File: src/rtl/timer_alarm_scheduler_if.sv
// Alarm client / timer sideband bundle for timer_alarm_scheduler.
// The master side is the client array plus the timer; the slave side is the scheduler.
interface timer_alarm_scheduler_if #(
  parameter int unsigned REQUESTERS = 4,
  parameter int unsigned TIME_SIZE  = 64
);

  logic [REQUESTERS-1:0]           req_valid;
  logic [REQUESTERS*TIME_SIZE-1:0] req_time;
  logic [REQUESTERS-1:0]           req_ready;
  logic [REQUESTERS-1:0]           cancel;
  logic [REQUESTERS-1:0]           armed;
  logic [REQUESTERS-1:0]           done;
  logic [TIME_SIZE-1:0]            cur_time;
  logic                            tint;
  logic                            timecmp_we;
  logic [TIME_SIZE-1:0]            timecmp_wdata;

  modport master (
    output req_valid, req_time, cancel, cur_time, tint,
    input  req_ready, armed, done, timecmp_we, timecmp_wdata
  );

  modport slave (
    input  req_valid, req_time, cancel, cur_time, tint,
    output req_ready, armed, done, timecmp_we, timecmp_wdata
  );

endinterface

File: src/rtl/timer_alarm_scheduler.sv
// Multiplexes one timer compare channel among several absolute-deadline alarm clients.
// A linear scan picks the earliest armed deadline, programs it into TIMECMP, waits for
// the (time-guarded) timer interrupt and pulses done to the owner, then rescans.
// All outputs are registered; the TIMECMP strobe leaves one cycle after the decision
// so that a cancel seen in PROGRAM can still drop the write.
module timer_alarm_scheduler #(
  parameter int unsigned REQUESTERS = 4,
  parameter int unsigned TIME_SIZE  = 64
) (
  input logic                    HCLK,
  input logic                    HRESET,
  timer_alarm_scheduler_if.slave bus
);

  localparam int unsigned IDX_W = (REQUESTERS > 1) ? $clog2(REQUESTERS) : 1;
  localparam logic [IDX_W-1:0] LAST_IDX = IDX_W'(REQUESTERS - 1);

  typedef enum logic [2:0] {
    IDLE    = 3'd0,
    SCAN    = 3'd1,
    PROGRAM = 3'd2,
    WAIT    = 3'd3,
    FIRE    = 3'd4
  } state_t;

  state_t                state, state_nxt;
  logic [IDX_W-1:0]      idx, idx_nxt;
  logic [IDX_W-1:0]      active, active_nxt;
  logic [TIME_SIZE-1:0]  cmp, cmp_nxt;
  logic [IDX_W-1:0]      best_idx, best_idx_nxt;
  logic [TIME_SIZE-1:0]  best_time, best_time_nxt;
  logic                  best_found, best_found_nxt;
  logic [REQUESTERS-1:0] armed_q, armed_nxt;
  logic [REQUESTERS-1:0] done_q, done_nxt;
  logic [REQUESTERS-1:0] ready_q, ready_nxt;
  logic                  we_q, we_nxt;
  logic [TIME_SIZE-1:0]  wdata_q, wdata_nxt;
  logic [TIME_SIZE-1:0]  deadline [REQUESTERS];

  logic [REQUESTERS-1:0] accept;
  logic                  cand_armed;
  logic [TIME_SIZE-1:0]  cand_time;
  logic                  take;
  logic                  sel_found;
  logic [IDX_W-1:0]      sel_idx;
  logic [TIME_SIZE-1:0]  sel_time;
  logic                  fire;
  logic                  restart;
  logic                  open_state;

  assign bus.armed         = armed_q;
  assign bus.done          = done_q;
  assign bus.req_ready     = ready_q;
  assign bus.timecmp_we    = we_q;
  assign bus.timecmp_wdata = wdata_q;

  // Handshake completes only where the slot is offered and not being cancelled.
  assign accept = bus.req_valid & ready_q & ~bus.cancel;

  // Running-minimum step for the slot under the scan pointer; strict compare keeps ties at the lower index.
  always_comb begin
    cand_armed = armed_q[idx];
    cand_time  = deadline[idx];
    take       = cand_armed && (!best_found || (cand_time < best_time));
    sel_found  = best_found || cand_armed;
    sel_idx    = take ? idx : best_idx;
    sel_time   = take ? cand_time : best_time;
  end

  // Interrupt counts only once the timer has actually reached the programmed deadline.
  assign fire = bus.tint && (bus.cur_time >= cmp);

  // Next-state and registered-output logic.
  always_comb begin
    state_nxt      = state;
    idx_nxt        = idx;
    active_nxt     = active;
    cmp_nxt        = cmp;
    best_idx_nxt   = best_idx;
    best_time_nxt  = best_time;
    best_found_nxt = best_found;
    armed_nxt      = (armed_q | accept) & ~bus.cancel;
    done_nxt       = '0;
    we_nxt         = 1'b0;
    wdata_nxt      = wdata_q;
    restart        = 1'b0;
    open_state     = 1'b0;
    ready_nxt      = '0;

    case (state)
      IDLE: begin
        if (|accept) begin
          restart = 1'b1;
        end
      end

      SCAN: begin
        if (|bus.cancel) begin
          restart = 1'b1;
        end else if (idx == LAST_IDX) begin
          if (sel_found) begin
            state_nxt  = PROGRAM;
            active_nxt = sel_idx;
            cmp_nxt    = sel_time;
          end else begin
            // Nothing left: park the compare register out of reach.
            state_nxt = IDLE;
            we_nxt    = 1'b1;
            wdata_nxt = '1;
          end
        end else begin
          idx_nxt        = idx + 1'b1;
          best_found_nxt = sel_found;
          best_idx_nxt   = sel_idx;
          best_time_nxt  = sel_time;
        end
      end

      PROGRAM: begin
        if (|bus.cancel) begin
          restart = 1'b1;
        end else begin
          state_nxt = WAIT;
          we_nxt    = 1'b1;
          wdata_nxt = cmp;
        end
      end

      WAIT: begin
        if (bus.cancel[active]) begin
          restart = 1'b1;
        end else if (fire) begin
          state_nxt         = FIRE;
          done_nxt[active]  = 1'b1;
          armed_nxt[active] = 1'b0;
        end else if (|accept) begin
          restart = 1'b1;
        end
      end

      FIRE: begin
        restart = 1'b1;
      end

      default: begin
        state_nxt = IDLE;
      end
    endcase

    if (restart) begin
      state_nxt      = SCAN;
      idx_nxt        = '0;
      best_found_nxt = 1'b0;
    end

    open_state = (state_nxt == IDLE) || (state_nxt == WAIT);
    for (int i = 0; i < int'(REQUESTERS); i++) begin
      ready_nxt[i] = !armed_nxt[i] && open_state;
    end
  end

  // State and output registers.
  always_ff @(posedge HCLK or posedge HRESET) begin
    if (HRESET) begin
      state      <= IDLE;
      idx        <= '0;
      active     <= '0;
      cmp        <= '0;
      best_idx   <= '0;
      best_time  <= '0;
      best_found <= 1'b0;
      armed_q    <= '0;
      done_q     <= '0;
      ready_q    <= '0;
      we_q       <= 1'b0;
      wdata_q    <= '0;
    end else begin
      state      <= state_nxt;
      idx        <= idx_nxt;
      active     <= active_nxt;
      cmp        <= cmp_nxt;
      best_idx   <= best_idx_nxt;
      best_time  <= best_time_nxt;
      best_found <= best_found_nxt;
      armed_q    <= armed_nxt;
      done_q     <= done_nxt;
      ready_q    <= ready_nxt;
      we_q       <= we_nxt;
      wdata_q    <= wdata_nxt;
    end
  end

  // Deadline storage, captured on acceptance.
  always_ff @(posedge HCLK or posedge HRESET) begin
    if (HRESET) begin
      for (int i = 0; i < int'(REQUESTERS); i++) begin
        deadline[i] <= '0;
      end
    end else begin
      for (int i = 0; i < int'(REQUESTERS); i++) begin
        if (accept[i]) begin
          deadline[i] <= bus.req_time[i*TIME_SIZE +: TIME_SIZE];
        end
      end
    end
  end

endmodule

File: src/flat_wrapper.sv
// flat-port wrapper written by rule: the top's interface ports become plain ports
module timer_alarm_scheduler_flat 
#(
  parameter int unsigned REQUESTERS = 4,
  parameter int unsigned TIME_SIZE  = 64
)
  (HCLK, HRESET, bus_req_valid, bus_req_time, bus_cancel, bus_cur_time, bus_tint, bus_req_ready, bus_armed, bus_done, bus_timecmp_we, bus_timecmp_wdata);
  timer_alarm_scheduler_if #(.REQUESTERS(REQUESTERS), .TIME_SIZE(TIME_SIZE)) bus_i ();
  input logic HCLK;
  input logic HRESET;
  input wire logic [$bits(bus_i.req_valid)-1:0] bus_req_valid;
  input wire logic [$bits(bus_i.req_time)-1:0] bus_req_time;
  input wire logic [$bits(bus_i.cancel)-1:0] bus_cancel;
  input wire logic [$bits(bus_i.cur_time)-1:0] bus_cur_time;
  input wire logic [$bits(bus_i.tint)-1:0] bus_tint;
  output wire logic [$bits(bus_i.req_ready)-1:0] bus_req_ready;
  output wire logic [$bits(bus_i.armed)-1:0] bus_armed;
  output wire logic [$bits(bus_i.done)-1:0] bus_done;
  output wire logic [$bits(bus_i.timecmp_we)-1:0] bus_timecmp_we;
  output wire logic [$bits(bus_i.timecmp_wdata)-1:0] bus_timecmp_wdata;
  assign bus_i.req_valid = bus_req_valid;
  assign bus_i.req_time = bus_req_time;
  assign bus_i.cancel = bus_cancel;
  assign bus_i.cur_time = bus_cur_time;
  assign bus_i.tint = bus_tint;
  assign bus_req_ready = bus_i.req_ready;
  assign bus_armed = bus_i.armed;
  assign bus_done = bus_i.done;
  assign bus_timecmp_we = bus_i.timecmp_we;
  assign bus_timecmp_wdata = bus_i.timecmp_wdata;
  timer_alarm_scheduler #(.REQUESTERS(REQUESTERS), .TIME_SIZE(TIME_SIZE)) u_core (.HCLK(HCLK), .HRESET(HRESET), .bus(bus_i));
endmodule
File: config.mk
export PLATFORM = ihp-sg13g2
export DESIGN_NAME = timer_alarm_scheduler_flat
export DESIGN_NICKNAME = d
export VERILOG_FILES = /design/src/rtl/timer_alarm_scheduler_if.sv /design/src/rtl/timer_alarm_scheduler.sv /design/src/flat_wrapper.sv
export SDC_FILE = /design/constraint.sdc
export NUM_CORES = 1
export LEC_CHECK = 0
export BUFFER_PORTS_ARGS = -buffer_cell sg13g2_buf_2
export CAP_MARGIN = 20
export CORE_ASPECT_RATIO = 0.5
export CORE_MARGIN = 20
export CORE_UTILIZATION = 45
export CTS_CLUSTER_DIAMETER = 60
export DETAILED_ROUTE_END_ITERATION = 10
export GPL_ROUTABILITY_DRIVEN = 0
export HOLD_SLACK_MARGIN = 0.05
export PLACE_DENSITY_LB_ADDON = 0.25
export SYNTH_ARGS = -nofsm -noshare
export SYNTH_HDL_FRONTEND = slang
export SYNTH_SLANG_ARGS = --single-unit
File: constraint.sdc
create_clock -name HCLK -period 9.5 [get_ports HCLK]
set_clock_uncertainty 0.1 [all_clocks]
set_input_delay 0.95 -clock HCLK [delete_from_list [all_inputs] [get_ports HCLK]]
set_output_delay 0.95 -clock HCLK [all_outputs]
set_load 0.05 [all_outputs]
# Word level (Yosys, flattened, before mapping)
# Cells that the tools add are included.
# W data, S select, Z words.
# classes
add_sub_neg	1
mul	0
div_mod_pow	0
order_cmp	6
n_eq_ne	12
shifts	0
n_mux	48
n_bitwise	10
reduce_logical	27
# op_table
operator	count
$mux W64	7
$bmux W64 S2	1
$pmux W64 S2	1
$ge A64 B64 Y1	1
$lt A64 B64 Y1	1
$mux W4	6
$mux W3	6
$and A4 B4 Y4	4
$mux W1	15
$mux W2	6
$pmux W3 S4	1
$eq A3 B2 Y1 const B	3
$not A4 Y4	2
$reduce_or A4 Y1	2
$logic_and A1 B1 Y1	7
$logic_not A3 Y1	2
$lt A2 B3 Y1 const B	2
$ne A2 B1 Y1 const B	3
$ne A2 B2 Y1 const B	3
$reduce_and A3 Y1	2
$logic_not A1 Y1	5
$reduce_and A5 Y1	1
$bmux W1 S2	2
$or A4 B4 Y4	1
15 further kinds	20
# word_totals
regBits	471
latch_bits	0
ram_bits	0
romBits	0
in_bits	331
out_inout_bits	77
elab_cells	120
mem_count	0

# Depth between registers and ports, before layout
# depth
word_depth	11
mapped_depth	18
ltp_nobuf	10

# Worst setup path after synthesis
# No wires, ideal clock.
# synth_path
path_kind	input to register
from	input port bus_cur_time[22]
to	register u_core.idx[1]
setup_time_ns	0.139
arrival_ns	2.343
t_required_ns	9.261
setup_slack_ns	6.918
stages	12
path_buffers	2
cell_sequence	xor2_1 > nor4_1 > and4_1 > nand3_1 > nor4_1 > a221oi_1 > a21o_1 > buf_1 > a21o_1 > and3_1 > buf_1 > nor4_1
# synth_between
elab_chain_len	7
elab_cells_between_ends	10
cone_classes	order compare (1); eq/ne (2); mux (4); reduce/logical (3)
# synth_lines
item	line_no	source
start, declared	flat_wrapper.sv:14	input wire logic [$bits(bus_i.cur_time)-1:0] bus_cur_time;
$ge A64 B64 Y1 (*)	timer_alarm_scheduler.sv:71	assign fire = bus.tint && (bus.cur_time >= cmp);
$logic_and A1 B1 Y1 (*)	timer_alarm_scheduler.sv:71	
$mux W1 (*)	timer_alarm_scheduler.sv:132	end else if (fire) begin
$mux W1 (*)	timer_alarm_scheduler.sv:130	if (bus.cancel[active]) begin
$pmux W1 S4 (*)	timer_alarm_scheduler.sv:90	case (state)
$ne A2 B1 Y1 (no source line) / $reduce_bool A2 Y1 (equally long branches)	-	
$reduce_and A3 Y1 (no source line)	-	
end signal, assigned	timer_alarm_scheduler.sv:179	idx <= idx_nxt;
end, declared	timer_alarm_scheduler.sv:27	logic [IDX_W-1:0] idx, idx_nxt;
# Mark *: on every way between the ends. The rest lies on a longest branch, timed or not.
# A chain may end at the register's enable or synchronous reset.

# Worst setup path in the final report
# layout_path
from	register u_core.idx[0]
to	register u_core.best_time[38]
# layout_between
elab_chain_len	8
elab_cells_between_ends	13
cone_classes	order compare (1); eq/ne (1); mux (6); bitwise (2); reduce/logical (3)
# layout_lines
item	line_no	source
$not A2 Y3 (not written as such)	timer_alarm_scheduler.sv:63	cand_time = deadline[idx];
$bmux W64 S2	timer_alarm_scheduler.sv:63	
$mux W64 (not written as such) (2 in series)	timer_alarm_scheduler.sv:63	
$lt A64 B64 Y1	timer_alarm_scheduler.sv:64	take = cand_armed && (!best_found || (cand_time < best_time));
$logic_or A1 B1 Y1	timer_alarm_scheduler.sv:64	
$logic_and A1 B1 Y1	timer_alarm_scheduler.sv:64	
$mux W64	timer_alarm_scheduler.sv:67	sel_time = take ? cand_time : best_time;
end signal, assigned	timer_alarm_scheduler.sv:183	best_time <= best_time_nxt;
end, declared	timer_alarm_scheduler.sv:31	logic [TIME_SIZE-1:0] best_time, best_time_nxt;
# Several ways; a longest one is shown, not always the timed one. The select of a mux whose other input is x is not followed.

==> impl_metrics.json <==
{
  "status": "finished, violations left",
  "violations": "max-fanout violations",
  "vias": 17400,
  "period_needed_ns": 4.52,
  "clockBufferDepth": 3,
  "dr.pass1.iters": 5,
  "cts_sinks": 471,
  "synth_area_leader_cell": "dfrbpq_1",
  "core_area_um2": 94800,
  "portBuffers": 407,
  "cts_root_buf": "buf_16",
  "drt_wl_total_mm": 107,
  "ios": 408,
  "criticalPathCategory": "reg2reg",
  "htree_levels": 4,
  "grt_max_degree": 17,
  "finalHoldViolCount": 0,
  "grt_overflow": 0,
  "power.leakage_uw": 3.13,
  "rrSetupSlack_ns": 4.98,
  "drt.antenna.violating_nets": 0,
  "start_util_pct": 46.0,
  "grtUsageTotal_pct": 10.7,
  "multiInputGateArea_um2": 17400,
  "die_area_um2": 125000,
  "drv_cap": 0,
  "postCtsSetupBuffers": 0,
  "endpoint_kind": "flop",
  "yosysTopAreaCellShare_pct": 52.8,
  "yosysWarnings": 1,
  "drive_above_1_share_pct": 18.9,
  "fin_cells": 2648,
  "drtIter0Drc": 813,
  "synth_area_per_cell_um2": 20.6,
  "dpl_cell_area_um2": 46600,
  "arrival_ns": 4.62,
  "final_nets": 2971,
  "tightest_slew_ns": 0.618,
  "wl_per_cell_um": 40.3,
  "ys_ff_latch": 471,
  "synth_area_leaders": "dfrbpq_1 (53%), mux2_1 (14%), mux4_1 (5.5%), buf_1 (2.4%), o21ai_1 (2.3%)",
  "crit_required_ns": 9.60,
  "hold_path_depth": 2,
  "netlist_area_um2": 43700,
  "synth.most_common_cell": "dfrbpq_1",
  "relSlewSlack_pct": 75.4,
  "design_area_um2": 50400,
  "start_kind": "flop",
  "setup_slack_ns": 4.98,
  "reg2reg_depth": 18,
  "rows": 57,
  "setup-tns-final_ns": 0,
  "drc": 0,
  "avgViaCountPerCell": 6.56,
  "max_freq_mhz": 221,
  "syn_to_final_growth_pct": 15.4,
  "die_w_um": 481,
  "synthFlopType": "dfrbpq_1",
  "synth_seq_area_share_pct": 52.8,
  "post-place-ws_ns": 5.03,
  "grt_first_pass_wirelength_mm": 152,
  "syn_nets": 2456,
  "finalSetupViolCount": 0,
  "antenna_cells": 0,
  "hp-class": "reg2reg",
  "synthCells": 2125,
  "critPathMaxFanout": 8,
  "fillers": 5037,
  "rsz0062_at_grt": "false",
  "cts_tree": "done",
  "final-max-slew-violation-count": 0,
  "grt_pass1_vias": 18800,
  "total_power_uw": 4820,
  "dpl.hpwl_mm": 88.5,
  "antenna_found_initial": 0,
  "fanout_violations": 1,
  "clk_pin_slew_ns": 0.03,
  "ys_types": 35,
  "cellPowerDensity_nw_per_um2": 95.6,
  "clkLatencyLatePin_ns": 0.32,
  "numCtsBuffers": 78,
  "max-vdd-ir-drop_mv": 1.37,
  "period_share_pct": 47.6,
  "cts.hold.buffers_added": 0,
  "die_y_um": 260,
  "cts.repair.resized": 0,
  "synth_common_cells": "dfrbpq_1 (471), mux2_1 (337), inv_1 (159)",
  "dp.cells": 2560,
  "nWellTaps": 0,
  "regArea_um2": 23100
}
[power breakdown]
group          switching [µW]  internal, µW  total (µW)
sequential               19.5          2710        2730
clock                     627          1260        1890
combinational             109          95.4         204
[kinds of logic (layout without fill, tap and decap cells)]
| group | after synthesis | after routing | share of synthesized area [%] |
|---|---|---|---|
| DFF | 471 | 471 | 52.8 |
| AOI/OAI and AO/OA | 331 | 331 | 7.89 |
| xor gates and xnor gates | 53 | 53 | 1.76 |
| muxes | 400 | 400 | 19.5 |
| buffers and inverters | 357 | 880 | 7.38 |
| and+or+nand+nor | 513 | 513 | 10.6 |
[worst max-delay path: stages, from the launching register on]
cell	delay, ns
dfrbpq_1	0.33
buf_1	0.33
buf_1	0.28
buf_1	0.31
mux4_1	0.45
a22oi_1	0.14
o21ai_1	0.09
or4_1	0.22
and4_1	0.09
a221oi_1	0.15
nand4_1	0.28
nand2_2	0.06
nand3_1	0.36
buf_1	0.24
buf_1	0.20
buf_1	0.19
buf_1	0.19
buf_1	0.22
mux2_1	0.17
[layout by cell type (no fill, tap or decap), drive strengths merged]
| cell | instances |
|---|---|
| a21o | 72 |
| a21oi | 93 |
| a221oi | 21 |
| a22oi | 32 |
| and2 | 6 |
| and3 | 7 |
| and4 | 7 |
| buf | 716 |
| dfrbpq | 471 |
| inv | 164 |
| mux2 | 337 |
| mux4 | 63 |
| nand2 | 91 |
| nand2b | 81 |
| nand3 | 77 |
| nand3b | 8 |
| nand4 | 17 |
| nor2 | 45 |
| nor2b | 50 |
| nor3 | 82 |
| nor4 | 25 |
| o21ai | 113 |
| or2 | 9 |
| or3 | 5 |
| or4 | 3 |
| xnor2 | 33 |
| xor2 | 20 |
[through the flow]
stage                     hold slack, ns  util (%)
final                              0.185      53.1
after global routing               0.197      53.1
after CTS                          0.187      53.1
after detailed placement           0.180      49.2
after global placement             0.177      49.2
after floorplan                    0.163         -
[state kept, by name (all words and copies together) (netlist names)]
register and cells:
u_core.best_time 64, u_core.idx 2, u_core.bus.timecmp_we 1, u_core.best_found 1, u_core.bus.req_ready 4, u_core.cmp 64
u_core.deadline 256, u_core.active 2, u_core.best_idx 2, u_core.state 3, u_core.bus.done 4, u_core.bus.armed 4
u_core.bus.timecmp_wdata 64
[per-layer routing]
layer / global-route usage (%) / routed length, µm / up-vias
Metal1: - / - / 8889
Metal2: 23.8 / 52800 / 8234
Metal3: 19.3 / 52200 / 256
Metal4: 0.0929 / 1770 / 2
Metal5: 0 / 9 / -
[path summary, 6_finish.rpt]
| check | to | startpoint |
|---|---|---|
| min in group asynchronous | u_core.deadline[177] | HRESET |
| hold reg to reg | u_core.bus.timecmp_wdata[59] | u_core.bus.timecmp_wdata[59] |
| setup reg to reg | u_core.best_time[38] | u_core.idx[0] |
| hold / removal | u_core.bus.timecmp_wdata[59] | u_core.bus.timecmp_wdata[59] |
| max in group asynchronous | u_core.deadline[86] | HRESET |
| setup / recovery | u_core.best_time[38] | u_core.idx[0] |
[final cells by class]
cell class | instances | share of cell area (%)
flip-flops and latches | 471 | 45.8
multi-input cells | 1297 | 34.5
repair buffers | 633 | 10.6
clock buffers | 83 | 7.38
inverters | 159 | 1.72
clock inverters | 5 | 0.0756
Power figures use the tool's default switching activity.
